[src/rtl/decode_execute_core_pkg.sv]
// Shared encodings for the decode/execute slice: opcodes, funct codes,
// ALU operation select and branch condition codes.
package decode_execute_core_pkg;

  localparam logic [5:0] OP_RTYPE = 6'b000000;
  localparam logic [5:0] OP_LW    = 6'b100011;
  localparam logic [5:0] OP_SW    = 6'b101011;
  localparam logic [5:0] OP_BEQ   = 6'b000100;
  localparam logic [5:0] OP_BNE   = 6'b000101;
  localparam logic [5:0] OP_J     = 6'b000010;
  localparam logic [5:0] OP_ADDI  = 6'b001000;
  localparam logic [5:0] OP_SLTI  = 6'b001010;
  localparam logic [5:0] OP_ANDI  = 6'b001100;
  localparam logic [5:0] OP_ORI   = 6'b001101;

  localparam logic [5:0] FN_ADD = 6'b100000;
  localparam logic [5:0] FN_SUB = 6'b100010;
  localparam logic [5:0] FN_AND = 6'b100100;
  localparam logic [5:0] FN_OR  = 6'b100101;
  localparam logic [5:0] FN_XOR = 6'b100110;
  localparam logic [5:0] FN_NOR = 6'b100111;
  localparam logic [5:0] FN_SLT = 6'b101010;
  localparam logic [5:0] FN_SLL = 6'b000000;
  localparam logic [5:0] FN_SRL = 6'b000010;

  typedef enum logic [3:0] {
    ALU_ADD   = 4'b0000,
    ALU_SUB   = 4'b0001,
    ALU_AND   = 4'b0010,
    ALU_OR    = 4'b0011,
    ALU_SLT   = 4'b0100,
    ALU_FUNCT = 4'b1111
  } alu_op_t;

  localparam logic [1:0] BR_NONE = 2'b00;
  localparam logic [1:0] BR_EQ   = 2'b01;
  localparam logic [1:0] BR_NE   = 2'b10;

endpackage

[src/rtl/decode_execute_core_reg_file.sv]
// 32x32 register file: two asynchronous read ports, one clocked write port,
// synchronous clear. Register 0 is hardwired to zero.
module decode_execute_core_reg_file (
  input  logic        clk,
  input  logic        reset,
  input  logic        we,
  input  logic [4:0]  ra1,
  input  logic [4:0]  ra2,
  input  logic [4:0]  wa,
  input  logic [31:0] wd,
  output logic [31:0] rd1,
  output logic [31:0] rd2
);

  logic [31:0] regs [32];

  always_ff @(posedge clk) begin
    if (reset) begin
      for (int i = 0; i < 32; i++) begin
        regs[i] <= '0;
      end
    end else if (we && (wa != 5'd0)) begin
      regs[wa] <= wd;
    end
  end

  // Reads see the pre-edge contents, so a same-cycle write shows up next cycle.
  assign rd1 = (ra1 == 5'd0) ? 32'd0 : regs[ra1];
  assign rd2 = (ra2 == 5'd0) ? 32'd0 : regs[ra2];

endmodule

[src/rtl/decode_execute_core.sv]
// Control decode, register file and ALU of a single-cycle MIPS-subset datapath.
// Everything except the register contents is combinational.
module decode_execute_core
  import decode_execute_core_pkg::*;
(
  input  logic        clk,
  input  logic        reset,
  input  logic [31:0] instruction,
  input  logic [31:0] write_data,
  output logic        jump,
  output logic [1:0]  branch_c,
  output logic        mem_read,
  output logic        mem_to_reg,
  output logic        mem_write,
  output logic [31:0] alu_result,
  output logic        alu_zero,
  output logic [31:0] mem_write_data,
  output logic [31:0] branch_offset,
  output logic [25:0] jump_index
);

  logic [5:0]  opcode;
  logic [5:0]  funct;
  logic [4:0]  rs;
  logic [4:0]  rt;
  logic [4:0]  rd;
  logic [4:0]  shamt;

  logic        reg_dst;
  logic        alu_src;
  logic        reg_write;
  logic        dec_mem_read;
  logic        dec_mem_to_reg;
  logic        dec_mem_write;
  logic [1:0]  dec_branch_c;
  logic        dec_jump;
  logic        sign_ext;
  alu_op_t     alu_op;

  logic [31:0] rs_val;
  logic [31:0] rt_val;
  logic [31:0] imm;
  logic [31:0] op_a;
  logic [31:0] op_b;
  logic [4:0]  dest;

  assign opcode = instruction[31:26];
  assign rs     = instruction[25:21];
  assign rt     = instruction[20:16];
  assign rd     = instruction[15:11];
  assign shamt  = instruction[10:6];
  assign funct  = instruction[5:0];

  always_comb begin
    reg_dst        = 1'b0;
    alu_src        = 1'b0;
    reg_write      = 1'b0;
    dec_mem_read   = 1'b0;
    dec_mem_to_reg = 1'b0;
    dec_mem_write  = 1'b0;
    dec_branch_c   = BR_NONE;
    dec_jump       = 1'b0;
    sign_ext       = 1'b1;
    alu_op         = ALU_ADD;
    case (opcode)
      OP_RTYPE: begin
        reg_dst   = 1'b1;
        reg_write = 1'b1;
        alu_op    = ALU_FUNCT;
      end
      OP_LW: begin
        alu_src        = 1'b1;
        reg_write      = 1'b1;
        dec_mem_read   = 1'b1;
        dec_mem_to_reg = 1'b1;
      end
      OP_SW: begin
        alu_src       = 1'b1;
        dec_mem_write = 1'b1;
      end
      OP_BEQ: begin
        dec_branch_c = BR_EQ;
        alu_op       = ALU_SUB;
      end
      OP_BNE: begin
        dec_branch_c = BR_NE;
        alu_op       = ALU_SUB;
      end
      OP_J: dec_jump = 1'b1;
      OP_ADDI: begin
        alu_src   = 1'b1;
        reg_write = 1'b1;
      end
      OP_SLTI: begin
        alu_src   = 1'b1;
        reg_write = 1'b1;
        alu_op    = ALU_SLT;
      end
      OP_ANDI: begin
        alu_src   = 1'b1;
        reg_write = 1'b1;
        alu_op    = ALU_AND;
        sign_ext  = 1'b0;
      end
      OP_ORI: begin
        alu_src   = 1'b1;
        reg_write = 1'b1;
        alu_op    = ALU_OR;
        sign_ext  = 1'b0;
      end
      default: ;
    endcase
  end

  // Reset gates every strobe, including the internal register write enable.
  assign jump       = dec_jump       & ~reset;
  assign branch_c   = dec_branch_c   & {2{~reset}};
  assign mem_read   = dec_mem_read   & ~reset;
  assign mem_to_reg = dec_mem_to_reg & ~reset;
  assign mem_write  = dec_mem_write  & ~reset;

  assign dest = reg_dst ? rd : rt;

  decode_execute_core_reg_file u_reg_file (
    .clk   (clk),
    .reset (reset),
    .we    (reg_write & ~reset),
    .ra1   (rs),
    .ra2   (rt),
    .wa    (dest),
    .wd    (write_data),
    .rd1   (rs_val),
    .rd2   (rt_val)
  );

  assign imm  = sign_ext ? {{16{instruction[15]}}, instruction[15:0]}
                         : {16'd0, instruction[15:0]};
  assign op_a = rs_val;
  assign op_b = alu_src ? imm : rt_val;

  always_comb begin
    alu_result = 32'd0;
    case (alu_op)
      ALU_ADD: alu_result = op_a + op_b;
      ALU_SUB: alu_result = op_a - op_b;
      ALU_AND: alu_result = op_a & op_b;
      ALU_OR:  alu_result = op_a | op_b;
      ALU_SLT: alu_result = {31'd0, $signed(op_a) < $signed(op_b)};
      ALU_FUNCT: begin
        case (funct)
          FN_ADD: alu_result = op_a + op_b;
          FN_SUB: alu_result = op_a - op_b;
          FN_AND: alu_result = op_a & op_b;
          FN_OR:  alu_result = op_a | op_b;
          FN_XOR: alu_result = op_a ^ op_b;
          FN_NOR: alu_result = ~(op_a | op_b);
          FN_SLT: alu_result = {31'd0, $signed(op_a) < $signed(op_b)};
          FN_SLL: alu_result = rt_val << shamt;
          FN_SRL: alu_result = rt_val >> shamt;
          default: alu_result = 32'd0;
        endcase
      end
      default: alu_result = 32'd0;
    endcase
  end

  assign alu_zero       = (alu_result == 32'd0);
  assign mem_write_data = rt_val;
  assign branch_offset  = {{14{instruction[15]}}, instruction[15:0], 2'b00};
  assign jump_index     = instruction[25:0];

endmodule

[config.mk]
export PLATFORM = asap7
export DESIGN_NAME = decode_execute_core
export DESIGN_NICKNAME = d
export VERILOG_FILES = /design/src/rtl/decode_execute_core_pkg.sv /design/src/rtl/decode_execute_core_reg_file.sv /design/src/rtl/decode_execute_core.sv
export SDC_FILE = /design/constraint.sdc
export NUM_CORES = 2
export LEC_CHECK = 0
export ABC_CLOCK_PERIOD_IN_PS = 1670
export BUFFER_PORTS_ARGS = -buffer_cell BUFx2_ASAP7_75t_R
export CORE_AREA = 1 1 41.9 42.1
export CORNER = TC
export CTS_BUF_LIST = BUFx8_ASAP7_75t_R
export DETAILED_ROUTE_END_ITERATION = 12
export DIE_AREA = 0 0 42.9 43.1
export PLACE_DENSITY = 0.91
export SLEW_MARGIN = 20
export SYNTH_ARGS = -nofsm -noshare
export SYNTH_HDL_FRONTEND = slang
export SYNTH_SLANG_ARGS = --single-unit
[constraint.sdc]
# times in ps, capacitances in fF
create_clock -name clk -period 1670 [get_ports clk]
set_input_delay 334 -clock clk [delete_from_list [all_inputs] [get_ports clk]]
set_output_delay 334 -clock clk [all_outputs]
set_load 2 [all_outputs]
# Yosys cells after proc, flatten, opt, wreduce, memory -nomap -nowiden
# Memories as Yosys holds them, arrays and structs flattened.
# Cells that the tools add are included.
dict set report op_classes {
  multipliers 0
  n_eq_ne 22
  n_reduce_logical 13
  n_addsub 2
  order_cmp 1
  shifts 2
  bitwise_logic 10
  div 0
  mux 23
}
# cell count
set op_table {}
lappend op_table {{$pmux W32 S9} 1}
lappend op_table {{$pmux W32 S6} 1}
lappend op_table {{$mux W32} 5}
lappend op_table {{$eq A6 B6 Y1 const B} 9}
lappend op_table {{$add A32 B32 Y32} 1}
lappend op_table {{$and A32 B32 Y32} 1}
lappend op_table {{$logic_not A32 Y1} 1}
lappend op_table {{$lt A32 B32 Y1} 1}
lappend op_table {{$not A32 Y32} 1}
lappend op_table {{$or A32 B32 Y32} 1}
lappend op_table {{$reduce_or A32 Y1} 1}
lappend op_table {{$shl A32 B5 Y32} 1}
lappend op_table {{$shr A32 B5 Y32} 1}
lappend op_table {{$sub A32 B32 Y32} 1}
lappend op_table {{$xor A32 B32 Y32} 1}
lappend op_table {{$eq A6 B4 Y1 const B} 4}
lappend op_table {{$pmux W4 S5} 1}
lappend op_table {{$eq A6 B2 Y1 const B} 2}
lappend op_table {{$eq A6 B3 Y1 const B} 2}
lappend op_table {{$logic_not A6 Y1} 2}
lappend op_table {{$mux W1} 12}
lappend op_table {{$reduce_or A6 Y1} 2}
lappend op_table {{$logic_not A5 Y1} 2}
lappend op_table {{$mux W5} 2}
lappend op_table {{other kinds (12)} 17}
dict set report word_totals {
  mem_bits_ro 0
  reg_bits 0
  word_cells 74
  ram_bits 1024
  out_inout_bits 129
  input_bits 66
  mem_count 1
  latch_bits 0
}
# name words word_bits read_ports rd_clocked_by_memory_dff wr line
set mem_list {}
lappend mem_list {u_reg_file.regs 32 32 2 0 32 decode_execute_core_reg_file.sv:15} ;# logic [31:0] regs [32];

# Longest topological paths before layout
dict set report logic_depth {
  depth_word 10
  ltp_mapped 31
  mapped_depth_nobuf 27
}

# By module
# From an unflattened synthesis, not the netlist that was laid out.
dict set report unflattened {
  hier_cells 9096
  hier_area_um2 1072.490
}
# module area_per_inst_um2 cells_per_inst n_inst seq_area_each_um2
set by_module_without_submodules {}
lappend by_module_without_submodules {decode_execute_core_reg_file 873.532 7164 1 289.267}
lappend by_module_without_submodules {decode_execute_core 198.959 1932 1 0.000}

# Worst setup path before layout
# OpenSTA, ideal clock, no wires.
dict set report synth_timing {
  kind {input port to output port}
  start {input port instruction[21]}
  end {output port alu_zero}
  cell_stages 30
  arrival_ps 1186.0
  t_required_ps 1336.0
  setup_slack_ps 150.0
  n_path_buf 5
  path_cell_list {BUFx3 BUFx2 BUFx2 OA211x2 OR3x1 OA211x2 OA21x2 AO21x1 BUFx2 XNOR2x2 BUFx3 NAND2x1 OR3x1 OAI21x1 NAND2x1 OAI21x1 MAJx2 MAJx2 FAx1 AND5x1 AO221x1 AO221x1 AOI221x1 AO21x1 AND4x1 AND5x1 AND5x1 AND5x1 AND5x1 AND2x4}
}
dict set report synth_between {
  elab_chain_len 7
  elab_cells_between_ends 13
  classes_between {2 x add/sub; 1 x order compare; 3 x mux; 4 x bitwise; 2 x reduce/logical; 1 x memory}
}
# element line
set synth_rtl {}
lappend synth_rtl {{start, declared} decode_execute_core.sv:8} ;# input logic [31:0] instruction,
lappend synth_rtl {{$mem_v2 Z32 W32 / $logic_not A5 Y1 (equally long branches)} -}
lappend synth_rtl {{$mux W32 *} decode_execute_core_reg_file.sv:28} ;# assign rd1 = (ra1 == 5'd0) ? 32'd0 : regs[ra1];
lappend synth_rtl {{branches (longest 3 deep; another with $sub A32 B32 Y32)} -}
lappend synth_rtl {{$pmux W32 S6 *} decode_execute_core.sv:143} ;# case (alu_op)
lappend synth_rtl {{$logic_not A32 Y1 *} decode_execute_core.sv:167} ;# assign alu_zero = (alu_result == 32'd0);
lappend synth_rtl {{end, declared} decode_execute_core.sv:16} ;# output logic alu_zero,
# Every way passes the cells marked *.

# Worst setup path after layout
dict set report layout_timing {
  start {input port instruction[16]}
  end {output port alu_zero}
}
dict set report layout_between {
  elab_chain_len 8
  elab_cells_between_ends 16
  classes_between {2 x add/sub; 1 x order compare; 2 x shift; 4 x mux; 4 x bitwise; 2 x reduce/logical; 1 x memory}
}
# element line
set layout_rtl {}
lappend layout_rtl {{$mem_v2 Z32 W32 / $logic_not A5 Y1 (equally long branches)} -}
lappend layout_rtl {{$mux W32 *} decode_execute_core_reg_file.sv:29} ;# assign rd2 = (ra2 == 5'd0) ? 32'd0 : regs[ra2];
lappend layout_rtl {{branches (longest 4 deep; another with $sub A32 B32 Y32)} -}
lappend layout_rtl {{$pmux W32 S6 *} decode_execute_core.sv:143}
lappend layout_rtl {{$logic_not A32 Y1 *} decode_execute_core.sv:167}
# Marks and branches as above.

==> impl_metrics.ini <==
[outcome]
status = finished, violations left
violations = setup timing

[routing]
wirelength_um = 33850
ant_nets = 0
drc_errors = 0
drtPass1Iterations = 6
dr.first_iter.drc_count = 3154
vias = 92050
wl_per_cell_um = 3.757
vias_per_cell = 10.22

[cells_and_area]
area_growth_pct = 0.5296
fin_area_mm2 = 0.001087
fin_nets = 8610
largest_register_ffs = 992
reg_top3 = u_reg_file.regs (992)
antennaDiodeCount = 0
drive_above_1_share_pct = 38.19
top_register = u_reg_file.regs
fillCellCount = 7760
final_util_pct = 65.29

[floorplan]
rows = 151
ios = 195
die_y_um = 43.10
initial_utilization_pct = 64.95
dieWidth_um = 42.90
die_area_mm2 = 0.001849
core_area_mm2 = 0.001664

[cts]
htree_levels = 3
clkTransAtPathRegs_ps = 16
postCtsHoldBufs = 0
cts_tree = done
cts.path.max_buffers = 3
post-cts-setup-buffers = 0
insertion_delay_ps = 114
cts_buffers = 116
cts_root_buf = BUFx8
cts_sinks = 992
cts_resized = 0

[timing]
fin_worst_hold_slack_ps = 67.00
rsz0062_at_grt = false
clock.fmax_mhz = 586.1
finalHoldViolCount = 0
period_needed_ps = 1706
worst_pin_slew_ps = 291.6
setup_ws_ps = -36.25
finClkSkew_ps = 0
final-setup-viol-count = 1
drv_slew = 0
relSlewSlack_pct = 8.863
fin_crit_sh_pct = 102.2

[synth]
synth_warnings = 1
synth_cell_types = 56
seq_area_frac_synth_pct = 26.76
syn_area_per_cell_um2 = 0.1203
synth_area_leaders = DFFHQNx1, OA21x2, OAI21x1
ys_seq_elements = 992
synth_top_area_cell = DFFHQNx1
ys.flop_type = DFFHQNx1
synthArstFlopShare_pct = 0
yosysTopAreaCellShare_pct = 26.76
synthCells = 8988
netlist_area_mm2 = 0.001081

[placed_design]
gp_congestion = 0.7716
io_buffers = 192
place_ws_ps = 46.80
hpwl_um = 22800
placedInstanceArea_mm2 = 0.001055

[setup_path]
crit_path_end_kind = output port
critPathArrivalTime_ps = 1372
cp-start-kind = primary input
crit_type = primary input to output port
cp_common_cell = AND5x1
crit_fanout = 99
worst_ep_required_time_ps = 1336
reg2reg_from = u_reg_file.regs[7][24]
slowest_delay_ps = 81
r2r-end = u_reg_file.regs[7][24]
r2r_slack_ps = 1530
slowest_stage = OA211x2
r2r_cells = 3

[global_route]
track_usage_pct = 20.95
grt_util_m2_pct = 41.27
grt_pass1_wl_um = 47750
grt_pass1_vias = 78980
grt_max_degree = 133
grt_use_m3_pct = 40.69
use_m4_pct = 10.61
busiest_layer = M2
grt_overflow_total = 0

[power_and_ir_drop]
leakagePower_nw = 1054
power_density_mw_per_mm2 = 1664
ir_drop_v = 0.0008699
p_total_mw = 1.808

[min_path]
holdPathStages = 2
min-delay-start = u_reg_file.regs[16][17]
min_path_type = flip-flop to flip-flop
hold_path_end = u_reg_file.regs[16][17]

[flow_run]
drv_cap = 0
==> cells in the mapped netlist (9+ instances only) <==
master	n
BUFx6f	12
OA221x2	22
OA31x2	32
NAND2x1	966
AND5x1	10
OAI22x1	24
AOI22x1	48
OA33x2	10
BUFx3	112
OR3x1	260
AND3x1	170
AO221x1	139
AOI21x1	73
NOR2x1	112
BUFx4f	22
AND4x1	44
OA211x2	676
DFFHQNx1	992
NOR3x1	42
OAI21x1	1095
OA22x2	9
XNOR2x2	17
NAND3x1	22
AO211x2	12
AND2x2	355
AO22x1	51
AO222x2	9
AOI221x1	36
MAJx2	26
BUFx2	866
AO32x1	51
OR4x1	86
OR2x2	117
AO33x2	50
AO21x1	444
OA21x2	1279
AO31x2	28
AOI211x1	56
INVx1	566
==> placed cells by master (no fill, tap or decap), types with 86 or more instances in the layout <==
master,n
AND2x2,355
AND3x1,170
AO21x1,444
AO221x1,139
BUFx2,186
BUFx3,185
BUFx8,152
DFFHQNx1,992
INVx1,604
NAND2x1,966
NOR2x1,112
OA211x2,676
OA21x2,1279
OAI21x1,1095
OR2x2,117
OR3x1,260
OR4x1,86
==> through the flow <==
| stage | std cells | TNS [ps] |
|---|---|---|
| after floorplan | 8989 | 0 |
| after global placement | 8797 | 0 |
| after detailed placement | 8797 | 0 |
| after CTS | 9007 | 0 |
| after global routing | 9011 | 0 |
| final | 9011 | -36.25 |
==> critical path, delay by kind of cell <==
family,cells,cell delay (ps)
buffers and inverters,4,115
AOI/OAI and AO/OA,10,313
adders and majority gates,3,82
and+or+nand+nor,12,420
==> worst max path at each step <==
stage,slack (ps),from,cells past startpoint,endpoint
2_1_floorplan,150,instruction[21],30,alu_zero
3_3_place_gp,48,instruction[16],30,alu_zero
3_5_place_dp,47,instruction[24],28,alu_zero
4_1_cts,48,instruction[16],30,alu_zero
5_1_grt,9,instruction[22],30,alu_zero
6_report,-36,instruction[16],29,alu_zero
==> metal layers <==
layer | routed length, µm | vias up
M1 | - | 31210
M2 | 8083 | 47240
M3 | 15340 | 11050
M4 | 7333 | 2213
M5 | 2625 | 279
M6 | 315 | 58
M7 | 158 | -
==> kinds of logic after synthesis <==
| logic type | Yosys count | share of synthesized area (%) |
|---|---|---|
| adders and majority gates | 29 | 0.3723 |
| xor gates and xnor gates | 22 | 0.3264 |
| AOI/OAI and AO/OA | 4153 | 44.37 |
| and+or+nand+nor | 2199 | 18.50 |
| other | 1 | 0.004046 |
| buffers and inverters | 1592 | 9.666 |
| DFF | 992 | 26.76 |
==> area by class of cell <==
type                            instances  area (µm²)  share of cell area [%]
Multi-Input combinational cell       6403       687.2                   63.24
Sequential cell                       992       289.3                   26.62
Timing Repair Buffer                  454       44.06                   4.054
Clock buffer                          148       25.89                   2.383
Inverter                              572       25.34                   2.332
Tap cell                              378       11.02                   1.014
Clock inverter                         62       3.864                  0.3555
Tie cell                                2     0.08748                0.008050
==> where the power goes <==
part           internal (mW)  switching [mW]  leakage, nW
Sequential             0.710         0.00294          217
Combinational          0.203           0.316          799
Clock                  0.307           0.268         38.3
Power figures use the tool's default switching activity.
